### config.mk
export PLATFORM = ihp-sg13g2
export DESIGN_NAME = trap_ctrl
export DESIGN_NICKNAME = d
export VERILOG_FILES = /design/src/rtl/trap_ctrl.sv
export SDC_FILE = /design/constraint.sdc
export NUM_CORES = 1
export LEC_CHECK = 0
export BUFFER_PORTS_ARGS = -buffer_cell sg13g2_buf_2
export CAP_MARGIN = 0
export CELL_PAD_IN_SITES_DETAIL_PLACEMENT = 0
export CELL_PAD_IN_SITES_GLOBAL_PLACEMENT = 2
export CORE_MARGIN = 25
export CORE_UTILIZATION = 33
export CTS_CLUSTER_SIZE = 7
export DETAILED_ROUTE_END_ITERATION = 10
export MAX_ROUTING_LAYER = Metal4
export PLACE_DENSITY_LB_ADDON = 0.1
export SLEW_MARGIN = 20
export SYNTH_ARGS = -nofsm -noshare
export SYNTH_HDL_FRONTEND = slang
export SYNTH_SLANG_ARGS = --single-unit
### constraint.sdc
create_clock -name clk -period 3.6 [get_ports clk]
set_input_delay 0.54 -clock clk [delete_from_list [all_inputs] [get_ports clk]]
set_output_delay 0.54 -clock clk [all_outputs]
set_load 0.02 [all_outputs]
### src/rtl/trap_ctrl.sv
// Machine-level trap/CSR sequencer: arbitrates exceptions, interrupts and CSR/MRET ops onto the CSR unit.
// Optional TRAP_CTRL_FAULT_TRAP_EN: faulting or illegal instruction ops are converted into an illegal-instruction trap.
module trap_ctrl #(
   parameter int IRQ_PC_ALIGN = 2
) (
   input  logic        clk,
   input  logic        reset,
   input  logic        boundary,
   input  logic        exc_valid,
   input  logic [3:0]  exc_code,
   input  logic [31:0] exc_pc,
   input  logic        ins_valid,
   input  logic [2:0]  ins_op,
   input  logic [11:0] ins_addr,
   input  logic [31:0] ins_wdata,
   input  logic [31:0] ins_pc,
   input  logic [31:0] irq_pc,
   output logic        ctrl_busy,
   output logic        done,
   output logic        done_trap,
   output logic [31:0] result,
   output logic        redirect,
   output logic [31:0] redirect_pc,
   output logic        csr_available,
   output logic [2:0]  csr_op,
   output logic [11:0] csr_addr_exception,
   output logic [31:0] csr_write_value,
   input  logic [31:0] csr_read_value,
   input  logic        csr_busy,
   input  logic        csr_fault,
   input  logic        csr_ext_int_pending,
   input  logic        csr_sw_int_pending
);

   typedef enum logic [2:0] {
      S_IDLE  = 3'd0,
      S_ISSUE = 3'd1,
      S_WAIT  = 3'd2,
      S_GAP   = 3'd3,
      S_DONE  = 3'd4
   } state_t;

   typedef enum logic [1:0] {
      K_TRAP = 2'd0,
      K_MRET = 2'd1,
      K_CSR  = 2'd2
   } kind_t;

   localparam logic [2:0]  OP_TRAP  = 3'b000;
   localparam logic [2:0]  OP_MRET  = 3'b001;
   localparam logic [11:0] ADDR_EXT = 12'h01B;
   localparam logic [11:0] ADDR_SW  = 12'h013;
   localparam logic [11:0] ADDR_ILL = 12'h002;
   localparam logic [31:0] PC_MASK  = ~((32'd1 << IRQ_PC_ALIGN) - 32'd1);

   state_t      state_q, state_d;
   kind_t       kind_q, kind_d;
   logic        avail_q, avail_d;
   logic [2:0]  op_q, op_d;
   logic [11:0] addr_q, addr_d;
   logic [31:0] wval_q, wval_d;
   logic [31:0] ipc_q, ipc_d;
   logic        busy_q, busy_d;
   logic        done_q, done_d;
   logic        done_trap_q, done_trap_d;
   logic [31:0] result_q, result_d;
   logic        redirect_q, redirect_d;
   logic [31:0] redirect_pc_q, redirect_pc_d;

   logic op_legal;
   logic busy_fall;

   assign op_legal  = (ins_op == OP_MRET) || (ins_op == 3'b101) ||
                      (ins_op == 3'b110) || (ins_op == 3'b111);
   assign busy_fall = busy_q && !csr_busy;
   assign busy_d    = csr_busy;

   always_comb begin
      state_d       = state_q;
      kind_d        = kind_q;
      avail_d       = avail_q;
      op_d          = op_q;
      addr_d        = addr_q;
      wval_d        = wval_q;
      ipc_d         = ipc_q;
      done_d        = 1'b0;
      done_trap_d   = 1'b0;
      result_d      = '0;
      redirect_d    = 1'b0;
      redirect_pc_d = '0;

      case (state_q)
         S_IDLE: begin
            if (exc_valid) begin
               kind_d  = K_TRAP;
               op_d    = OP_TRAP;
               addr_d  = {7'b0, 1'b0, exc_code};
               wval_d  = exc_pc & PC_MASK;
               avail_d = 1'b1;
               state_d = S_ISSUE;
            end else if (boundary && csr_ext_int_pending) begin
               kind_d  = K_TRAP;
               op_d    = OP_TRAP;
               addr_d  = ADDR_EXT;
               wval_d  = irq_pc & PC_MASK;
               avail_d = 1'b1;
               state_d = S_ISSUE;
            end else if (boundary && csr_sw_int_pending) begin
               kind_d  = K_TRAP;
               op_d    = OP_TRAP;
               addr_d  = ADDR_SW;
               wval_d  = irq_pc & PC_MASK;
               avail_d = 1'b1;
               state_d = S_ISSUE;
            end else if (ins_valid) begin
               kind_d = (ins_op == OP_MRET) ? K_MRET : K_CSR;
               op_d   = ins_op;
               addr_d = ins_addr;
               wval_d = ins_wdata;
               ipc_d  = ins_pc & PC_MASK;
               if (op_legal) begin
                  avail_d = 1'b1;
                  state_d = S_ISSUE;
               end else begin
                  // Illegal encodings never reach the CSR unit.
`ifdef TRAP_CTRL_FAULT_TRAP_EN
                  state_d = S_GAP;
`else
                  state_d     = S_DONE;
                  done_d      = 1'b1;
                  done_trap_d = 1'b1;
`endif
               end
            end
         end

         S_ISSUE: begin
            state_d = S_WAIT;
         end

         S_WAIT: begin
            if (busy_fall) begin
               avail_d = 1'b0;
               if (csr_fault && kind_q != K_TRAP) begin
`ifdef TRAP_CTRL_FAULT_TRAP_EN
                  state_d = S_GAP;
`else
                  state_d     = S_DONE;
                  done_d      = 1'b1;
                  done_trap_d = 1'b1;
`endif
               end else begin
                  state_d = S_DONE;
                  done_d  = 1'b1;
                  case (kind_q)
                     K_TRAP: begin
                        done_trap_d   = 1'b1;
                        redirect_d    = 1'b1;
                        redirect_pc_d = csr_read_value;
                     end
                     K_MRET: begin
                        redirect_d    = 1'b1;
                        redirect_pc_d = csr_read_value;
                     end
                     default: result_d = csr_read_value;
                  endcase
               end
            end
         end

         S_GAP: begin
            // One idle cycle separates the faulted op from the trap reissue.
            kind_d  = K_TRAP;
            op_d    = OP_TRAP;
            addr_d  = ADDR_ILL;
            wval_d  = ipc_q;
            avail_d = 1'b1;
            state_d = S_ISSUE;
         end

         S_DONE: begin
            state_d = S_IDLE;
         end

         default: begin
            avail_d = 1'b0;
            state_d = S_IDLE;
         end
      endcase
   end

   always_ff @(posedge clk or posedge reset) begin
      if (reset) begin
         state_q       <= S_IDLE;
         kind_q        <= K_CSR;
         avail_q       <= 1'b0;
         op_q          <= '0;
         addr_q        <= '0;
         wval_q        <= '0;
         ipc_q         <= '0;
         busy_q        <= 1'b0;
         done_q        <= 1'b0;
         done_trap_q   <= 1'b0;
         result_q      <= '0;
         redirect_q    <= 1'b0;
         redirect_pc_q <= '0;
      end else begin
         state_q       <= state_d;
         kind_q        <= kind_d;
         avail_q       <= avail_d;
         op_q          <= op_d;
         addr_q        <= addr_d;
         wval_q        <= wval_d;
         ipc_q         <= ipc_d;
         busy_q        <= busy_d;
         done_q        <= done_d;
         done_trap_q   <= done_trap_d;
         result_q      <= result_d;
         redirect_q    <= redirect_d;
         redirect_pc_q <= redirect_pc_d;
      end
   end

   assign ctrl_busy          = (state_q != S_IDLE);
   assign done               = done_q;
   assign done_trap          = done_trap_q;
   assign result             = result_q;
   assign redirect           = redirect_q;
   assign redirect_pc        = redirect_pc_q;
   assign csr_available      = avail_q;
   assign csr_op             = op_q;
   assign csr_addr_exception = addr_q;
   assign csr_write_value    = wval_q;

endmodule

==> flow_summary.json, run 1 <==
{
  "routed_wl_microns": 33800,
  "hold_path.class": "in -> reg",
  "grt_pass1_vias": 5722,
  "synthFlopType": "dfrbpq_1",
  "cts_inserted_buffers": 49,
  "ys_top_cells_by_area": "dfrbpq_1 60%, mux2_1 18%, and2_1 7.1%",
  "clk_pin_slew_worst_paths_ps": 20,
  "cts_resized": 0,
  "critical_path_class": "in -> reg",
  "critPathCaptureType": "register",
  "track_usage_pct": 10.2,
  "cts_hold_buf": 0,
  "std_cell_rows": 50,
  "grt_max_degree": 17,
  "clock_path_buffers": 3,
  "hold_viol_final": 0,
  "antennaDiodeCount": 0,
  "p_leak_nw": 1380,
  "hold-worst-slack_ps": 278,
  "nets": 1104,
  "insertion_delay_ps": 370,
  "skew_ps": 8.05,
  "slew_headroom_pct": 83.1,
  "cpMaxStageDelayCell": "buf_1",
  "status": "finished with violations",
  "cts.sinks": 151,
  "drc": 0,
  "grt_first_pass_wirelength_microns": 47000,
  "cts_tree": "done",
  "synth.most_common_cell": "dfrbpq_1",
  "yosys.area.top_type": "dfrbpq_1",
  "pre_cts_ws_ps": 1170,
  "synth_common_cells": "151 x dfrbpq_1, 125 x mux2_1, 97 x and2_1",
  "taps": 0,
  "min_period_over_period_pct": 55.4,
  "synth_nets": 727,
  "netlist_area_sq_mm": 0.0124,
  "gp_congestion": 0.717,
  "critical_path.cell_chain": "buf_2 > o21ai_1 > buf_1 > a21o_1 > a21oi_2 > buf_1 > buf_1 > buf_1 > o21ai_1",
  "die_w_microns": 244,
  "finalSetupViolCount": 0,
  "synth_warnings": 1,
  "drive_gt1_share_pct": 38.1,
  "ant_nets": 0,
  "worst_ir_drop_vdd_v": 0.00419,
  "cts_post_setup_buffers_inserted": 0,
  "max_freq_mhz": 501,
  "cts.htree.levels": 5,
  "vias": 5029,
  "cap_violations": 0,
  "cts_root_buffer": "buf_8",
  "worstMarginPinSlew_ps": 424,
  "critPathMaxFanout": 8,
  "worst_setup_path_start_kind": "input port",
  "worstPathArrival_ps": 2220,
  "dr.pass1.iters": 4,
  "rsz0062_at_grt": "false",
  "vias_per_cell": 5.45,
  "synth_seq_cells": 151,
  "power_mw": 6.26,
  "drv_slew": 0,
  "core_sq_mm": 0.0366,
  "synth_top_area_share_pct": 59.6,
  "hpwl_microns": 27900,
  "drv_fanout": 1,
  "area_growth_pct": 33.1,
  "worst-endpoint-required_ps": 3830,
  "setup_slack_ps": 1610,
  "portBuffers": 297,
  "wl_per_cell_microns": 36.6,
  "period_needed_ps": 1990,
  "overflow": 0,
  "max_stage_delay_ps": 270,
  "synth_cell_types": 29,
  "setup-tns-final_ps": 0,
  "drt_iter0_drc": 210,
  "synth_area_per_cell_sq_um": 23.0,
  "power.density_mw_per_mm2": 379,
  "antenna_found_initial": 0,
  "cpMostUsedCell": "buf_1",
  "io_pins": 304,
  "start_util_pct": 33.9,
  "syn_inst": 539,
  "ys_seq_area_share_pct": 59.6,
  "dieArea_sq_mm": 0.0595,
  "violations": "max-fanout violations",
  "die_h_microns": 244
}
==> cells in the final DEF, fill, tap and decap left out, types with 3 or more instances in the layout <==
| cell type | instances |
|---|---|
| o21ai_1 | 17 |
| a21oi_1 | 5 |
| mux2_1 | 125 |
| inv_1 | 28 |
| buf_8 | 33 |
| buf_16 | 16 |
| nand2_1 | 18 |
| or2_1 | 4 |
| dfrbpq_1 | 151 |
| nor2b_1 | 3 |
| and2_1 | 97 |
| nor2_1 | 7 |
| buf_2 | 299 |
| a21o_1 | 34 |
| nand2b_1 | 4 |
| buf_1 | 64 |
| a22oi_1 | 5 |
==> sequential cells by signal (all words and copies together), names as in the netlist, 2 cells and up <==
name and cells:
csr_addr_exception 12, csr_op 3, csr_write_value 32, ipc_q 30, kind_q 2, redirect_pc 32
result 32, state_q 3
==> routing by layer <==
metal   GRT usage, %  vias to the layer above  routed length (microns)
Metal1             -                     2692                        -
Metal2          16.9                     2307                    17200
Metal4             0                        0                      211
Metal5             -                        -                        0
Metal3          12.9                       30                    16400
==> logic make-up (layout without fill, tap and decap cells) <==
logic type,count (synthesis),in the layout,synth area share [%]
AOI/OAI and AO/OA,63,63,5.76
buffers and inverters,56,440,5.89
DFF,151,151,59.6
muxes,125,125,18.3
and+or+nand+nor,144,144,10.4
==> cell type report <==
type	count	area [sq um]
sequential	151	7400
fill	2149	20100
clock inverter	9	49.0
inverter	19	103
timing repair buffer	363	3180
multi-input combinational	332	4280
clock buffer	49	1500
==> path summary, 6_finish.rpt <==
path	startpoint	end	cells after the start	slack (ps)
max	csr_sw_int_pending	csr_addr_exception[10]	9	1610
min	csr_busy	busy_q	1	280
max reg2reg	state_q[0]	csr_addr_exception[10]	8	1810
min reg2reg	csr_write_value[0]	csr_write_value[0]	2	290
max in group asynchronous	reset	redirect_pc[0]	6	2120
min in group asynchronous	reset	ipc_q[14]	2	590
==> report_power, final <==
group	internal, mW	switching [mW]
clock network	1.32	0.588
registers	2.89	0.145
logic	0.686	0.620
==> worst max-delay path, delay by kind of cell <==
family | cells | cell delay, ps
compound gates | 4 | 700
buf+inv | 5 | 980
==> metrics by stage <==
stage / utilization (%) / std cells / instance area, sq um
final: 45.2 / 923 / 16500
after global routing: 45.2 / 923 / 16500
after CTS: 45.2 / 923 / 16500
after detailed placement: 40.9 / 865 / 15000
after global placement: 40.9 / 865 / 15000
after floorplan: - / 539 / 12400
Power figures use the tool's default switching activity.
==> run 2, diff against run 1 <==
--- a/config.mk
+++ b/config.mk
@@ -5,12 +5,13 @@
 export SDC_FILE = /design/constraint.sdc
 export NUM_CORES = 1
 export LEC_CHECK = 0
+export ABC_AREA = 1
 export BUFFER_PORTS_ARGS = -buffer_cell sg13g2_buf_2
 export CAP_MARGIN = 0
 export CELL_PAD_IN_SITES_DETAIL_PLACEMENT = 0
 export CELL_PAD_IN_SITES_GLOBAL_PLACEMENT = 2
 export CORE_MARGIN = 25
-export CORE_UTILIZATION = 33
+export CORE_UTILIZATION = 31
 export CTS_CLUSTER_SIZE = 7
 export DETAILED_ROUTE_END_ITERATION = 10
 export MAX_ROUTING_LAYER = Metal4
==> constraint.sdc (replaced) <==
create_clock -name clk -period 1.87 [get_ports clk]
set_input_delay 0.2805 -clock clk [delete_from_list [all_inputs] [get_ports clk]]
set_output_delay 0.2805 -clock clk [all_outputs]
set_load 0.02 [all_outputs]
==> run 2 against run 1 <==
  * Die area is 6.2% higher
  * Area after synthesis is 1.2% higher
  * Worst setup slack worse by 1300 ps
  * Global-route usage hardly changed
  * Via count is 14% higher
  * The flow still finishes with violations (max-fanout violations)
  * Synthesized cell count is 33% higher
  * Count of clock-buffer cells in the layout stayed put
  * Total power is 97% higher
  * Highest routed layer unchanged
  * Sequential power is 94% higher
  * Sequential share of layout area is 1.0 points lower
  * Final area is 2.3% higher
  * Critical path depth stayed put
==> flow_summary.json, run 2 <==
{
  "status": "finished with violations",
  "violations": "max-fanout violations",
  "synth_warnings": 1,
  "die_w_microns": 251,
  "grt_max_degree": 17,
  "synth_area_per_cell_sq_um": 17.5,
  "vias_per_cell": 5.12,
  "insertion_delay_ps": 370,
  "max_freq_mhz": 641,
  "cts.sinks": 151,
  "nets": 1299,
  "p_leak_nw": 1510,
  "critical_path_class": "reg -> reg",
  "drv_slew": 0,
  "drv_fanout": 1,
  "synthFlopType": "dfrbpq_1",
  "grt_pass1_vias": 6465,
  "drc": 0,
  "metal2_usage_pct": 16.9,
  "cap_violations": 0,
  "wl_per_cell_microns": 31.9,
  "rsz0062_at_grt": "false",
  "clk_pin_slew_worst_paths_ps": 30,
  "finalSetupViolCount": 0,
  "cts_root_buffer": "buf_8",
  "wl_metal4_microns": 173,
  "taps": 0,
  "area_growth_pct": 34.5,
  "hold_viol_final": 0,
  "track_usage_pct": 10.2,
  "antenna_found_initial": 0,
  "start_util_pct": 31.8,
  "hold_path.class": "in -> reg",
  "metal3_usage_pct": 13.0,
  "layout_commonest_cell": "buf_2",
  "syn_inst": 716,
  "ys_seq_area_share_pct": 58.9,
  "power.density_mw_per_mm2": 728,
  "worst-endpoint-required_ps": 2120,
  "synth_seq_cells": 151,
  "min_delay_path_depth": 3,
  "cts_tree": "done",
  "drt_iter0_drc": 156,
  "setup_slack_ps": 310,
  "hold-worst-slack_ps": 70.8,
  "dr.pass1.iters": 4,
  "routed_wl_microns": 35700,
  "std_cell_rows": 52,
  "portBuffers": 297,
  "grt_first_pass_wirelength_microns": 50200,
  "ys_top_cells_by_area": "dfrbpq_1 59%, nand2_1 9.5%, nand2b_1 4.6%",
  "io_pins": 304,
  "setup-tns-final_ps": 0,
  "drive_gt1_share_pct": 33.5,
  "core_sq_mm": 0.0394,
  "synth_common_cells": "165 x nand2_1, 151 x dfrbpq_1, 64 x nand2b_1",
  "period_needed_ps": 1560,
  "synth.most_common_cell": "nand2_1",
  "dieArea_sq_mm": 0.0631,
  "min_period_over_period_pct": 83.4,
  "synth_cell_types": 25,
  "vias": 5727,
  "hpwl_microns": 29700,
  "critPathCaptureType": "register",
  "cts_post_setup_buffers_inserted": 0,
  "skew_ps": 3.25,
  "wl_metal2_microns": 18200,
  "die_h_microns": 251,
  "antennaDiodeCount": 0,
  "yosys.area.top_type": "dfrbpq_1",
  "rr_worst_depth": 9,
  "worstPathArrival_ps": 1810,
  "worst_setup_path_start_kind": "register",
  "pre_cts_ws_ps": 244,
  "cts_inserted_buffers": 49,
  "cts.htree.levels": 5,
  "ant_nets": 0,
  "synth_nets": 904,
  "worstMarginPinSlew_ps": 385,
  "critPathMaxFanout": 7,
  "clock_path_buffers": 3,
  "netlist_area_sq_mm": 0.0126,
  "grt_use_metal4_pct": 0,
  "busiest_layer": "Metal2",
  "slew_headroom_pct": 84.6,
  "overflow": 0,
  "wl_metal3_microns": 17400,
  "r2r_slack_ps": 310,
  "layout_common_cells": "306 x buf_2, 165 x nand2_1, 151 x dfrbpq_1, 77 x buf_1, 64 x nand2b_1",
  "gp_congestion": 0.711,
  "synth_top_area_share_pct": 58.9,
  "worst_ir_drop_vdd_v": 0.00857
}
[run 2: cell families (layout without fill, tap and decap cells)]
| logic type | Yosys count | count (layout) | synth area share [%] |
|---|---|---|---|
| compound gates | 58 | 58 | 4.20 |
| mux | 30 | 30 | 4.33 |
| flops | 151 | 151 | 58.9 |
| simple gates | 383 | 383 | 24.9 |
| buf+inv | 94 | 496 | 7.63 |
[run 2: metal layers]
metal	share of wire, %	vias to the layer above
Metal1	-	3190
Metal2	51	2524
Metal3	49	13
Metal4	0.48	0
Metal5	0	-
[run 2: what timing repair did]
| action | in CTS | in global routing |
|---|---|---|
| hold buffers | 1 | 0 |
| resized for setup | 0 | 0 |
| setup endpoints to repair | 0 | 0 |
| endpoints found under the hold margin | 1 | 0 |
[run 2: metrics by stage]
step                      util, %  total power [mW]  area [sq um]  std cells
after floorplan                 -              7.93         12600        716
after global routing         42.8              12.9         16900       1118
after global placement       38.8              8.73         15300       1059
final                        42.8              12.3         16900       1118
after CTS                    42.8              12.5         16900       1118
after detailed placement     38.8              8.74         15300       1059
[run 2: power by group]
group	total (mW)	internal, mW	switching (mW)
logic	2.73	1.16	1.57
registers	5.89	5.63	0.255
clock network	3.69	2.55	1.14
[run 2: worst max-delay path: stages (launching register included)]
cell	delay, ps
dfrbpq_1	200
inv_2	50
nand3_1	250
nand2_2	60
nor2b_2	180
buf_1	190
buf_1	190
buf_1	200
nand2_1	90
nand2_1	30
[run 2: layout make-up]
cell class                 instances  area (sq um)
timing repair buffer             388          3440
sequential                       151          7400
clock buffer                      49          1500
inverter                          50           296
fill                            2516         22600
clock inverter                     9          49.0
multi-input combinational        471          4200
[run 2: final timing paths]
kind | to | start
max in group asynchronous | result[4] | reset
worst max register to register | csr_write_value[14] | state_q[0]
worst min-delay path | redirect_pc[12] | csr_read_value[12]
worst min register to register | csr_write_value[0] | csr_write_value[0]
worst max-delay path | csr_write_value[14] | state_q[0]
min in group asynchronous | result[5] | reset
==> run 3, diff against run 2 <==
--- a/config.mk
+++ b/config.mk
@@ -11,7 +11,7 @@
 export CELL_PAD_IN_SITES_DETAIL_PLACEMENT = 0
 export CELL_PAD_IN_SITES_GLOBAL_PLACEMENT = 2
 export CORE_MARGIN = 25
-export CORE_UTILIZATION = 31
+export CORE_UTILIZATION = 28
 export CTS_CLUSTER_SIZE = 7
 export DETAILED_ROUTE_END_ITERATION = 10
 export MAX_ROUTING_LAYER = Metal4
==> constraint.sdc (replaced) <==
create_clock -name clk -period 1.3 [get_ports clk]
set_input_delay 0.195 -clock clk [delete_from_list [all_inputs] [get_ports clk]]
set_output_delay 0.195 -clock clk [all_outputs]
set_load 0.02 [all_outputs]
==> run 3 against run 2 <==
  * The run still ends with max-fanout violations unresolved
  * Clock skew grew 14 ps
  * First-iteration DRC count up 37%
  * Sequential cell count stayed put
  * Utilization shrank 0.94 points
  * Clock power is 45% higher
  * Worst setup slack worse by 210 ps
  * Count of clock-buffer cells in the layout did not move
  * Worst hold slack got worse by 45 ps
  * Global-route usage is 0.27 points lower
  * Total power increased by 49%
  * Final cell count up 7.4%
  * Critical path depth shrank 5
  * Critical path type is now reg -> out
  * Largest power group unchanged
==> flow_summary.json, run 3 (synthesis results as in run 2) <==
{
  "status": "finished with violations",
  "violations": "max-fanout violations",
  "cts_root_buffer": "buf_8",
  "period_needed_ps": 1200,
  "hold_path.class": "in -> reg",
  "r2r_start": "state_q[0]",
  "power.density_mw_per_mm2": 997,
  "layout_common_cells": "315 x buf_2, 165 x nand2_1, 151 x dfrbpq_1, 68 x dlygate4sd3_1, 64 x nand2b_1",
  "worst-endpoint-required_ps": 1110,
  "cp-endpoint": "ctrl_busy",
  "critical_path_class": "reg -> out",
  "wl_per_cell_microns": 31.6,
  "cts.sinks": 151,
  "track_usage_pct": 9.92,
  "layout_commonest_cell": "buf_2",
  "core_sq_mm": 0.0439,
  "die_w_microns": 262,
  "io_pins": 304,
  "start_util_pct": 28.6,
  "ant_nets": 0,
  "std_cell_rows": 55,
  "critPathMaxFanout": 4,
  "dr.pass1.iters": 4,
  "worst_ir_drop_vdd_v": 0.0110,
  "clk_pin_slew_worst_paths_ps": 30,
  "crit_start": "state_q[0]",
  "power_mw": 18.3,
  "setup_slack_ps": 97.1,
  "grt_max_degree": 17,
  "worstMarginPinSlew_ps": 242,
  "hpwl_microns": 30400,
  "drt_iter0_drc": 213,
  "routed_wl_microns": 37900,
  "worst_setup_path_start_kind": "register",
  "critPathCaptureType": "output port",
  "vias": 6110,
  "r2r_slack_ps": 100,
  "slew_headroom_pct": 90.3,
  "cts.htree.levels": 5,
  "portBuffers": 297,
  "critical_path.cell_chain": "inv_2 > nand3_1 > buf_1 > buf_4",
  "overflow": 0,
  "gp_congestion": 0.705,
  "finalSetupViolCount": 0,
  "cap_violations": 0,
  "grt_pass1_vias": 6949,
  "grt_first_pass_wirelength_microns": 53900,
  "insertion_delay_ps": 380,
  "dieArea_sq_mm": 0.0685,
  "drc": 0,
  "drive_gt1_share_pct": 34.1,
  "max_freq_mhz": 831,
  "pre_cts_ws_ps": 9.15,
  "cpMaxStageDelayCell": "dfrbpq_1",
  "cts_inserted_buffers": 49,
  "rr_worst_depth": 7,
  "max_stage_delay_ps": 200,
  "hold_viol_final": 0,
  "area_growth_pct": 46.4,
  "p_leak_nw": 1720,
  "nets": 1382,
  "cts_tree": "done",
  "drv_slew": 0,
  "setup-tns-final_ps": 0,
  "crit_buf_inv": 3,
  "antenna_found_initial": 0,
  "drv_fanout": 1,
  "worst_path_dominant_cell_family": "buffers and inverters",
  "rsz0062_at_grt": "false",
  "cp_num_cells": 4,
  "timing.rr.end": "ipc_q[21]",
  "skew_ps": 17.4,
  "die_h_microns": 262,
  "clock_path_buffers": 3,
  "min_period_over_period_pct": 92.5,
  "antennaDiodeCount": 0,
  "worstPathArrival_ps": 1010,
  "vias_per_cell": 5.09,
  "hold-worst-slack_ps": 25.4,
  "taps": 0
}
-- run 3: timing repair --
action,in CTS,in global routing
hold buffers,58,10
endpoints found under the setup margin,0,59
resized for setup,0,12
hold endpoints to repair,90,10
setup buffers,0,5
-- run 3: worst min-delay path by stage --
stage               cells past startpoint  slack, ps                   from                    end
floorplan                               0        230               csr_busy                 busy_q
global placement                        2        280  csr_addr_exception[8]  csr_addr_exception[8]
detailed placement                      2        280  csr_addr_exception[8]  csr_addr_exception[8]
CTS                                     2        0.9             ins_pc[18]              ipc_q[18]
global route                            2        0.6             ins_pc[25]              ipc_q[25]
finish                                  2         30             ins_pc[25]              ipc_q[25]
-- run 3: power by group --
group	switching (mW)	internal [mW]	total, mW
registers	0.374	8.10	8.47
clock network	1.69	3.67	5.36
logic	2.39	2.11	4.51
-- run 3: per-stage QoR --
step	cell area, sq um	utilization (%)	std cells
3_3_place_gp	15600	35.5	1070
3_5_place_dp	15600	35.5	1070
5_1_grt	18400	41.9	1201
6_report	18400	41.9	1201
4_1_cts	18100	41.2	1186
2_1_floorplan	12600	-	716
-- run 3: worst register-to-register path: cells and delay by family, from the launching register on --
kind | cells | stage delay (ps)
buf+inv | 4 | 430
flops | 1 | 200
mux | 1 | 160
simple gates | 2 | 290
-- run 3: cell type report --
| class | count | area [sq um] |
|---|---|---|
| sequential | 151 | 7400 |
| multi-input combinational | 471 | 4200 |
| fill | 2774 | 25500 |
| clock buffer | 49 | 1500 |
| timing repair buffer | 471 | 4940 |
| inverter | 50 | 299 |
| clock inverter | 9 | 49.0 |
-- run 3: layer usage --
layer / global-route usage [%] / vias to the layer above / routed length [microns]
Metal1: - / 3351 / -
Metal2: 16.7 / 2725 / 19500
Metal3: 12.4 / 34 / 18300
Metal4: 0 / 0 / 172
Metal5: - / - / 0
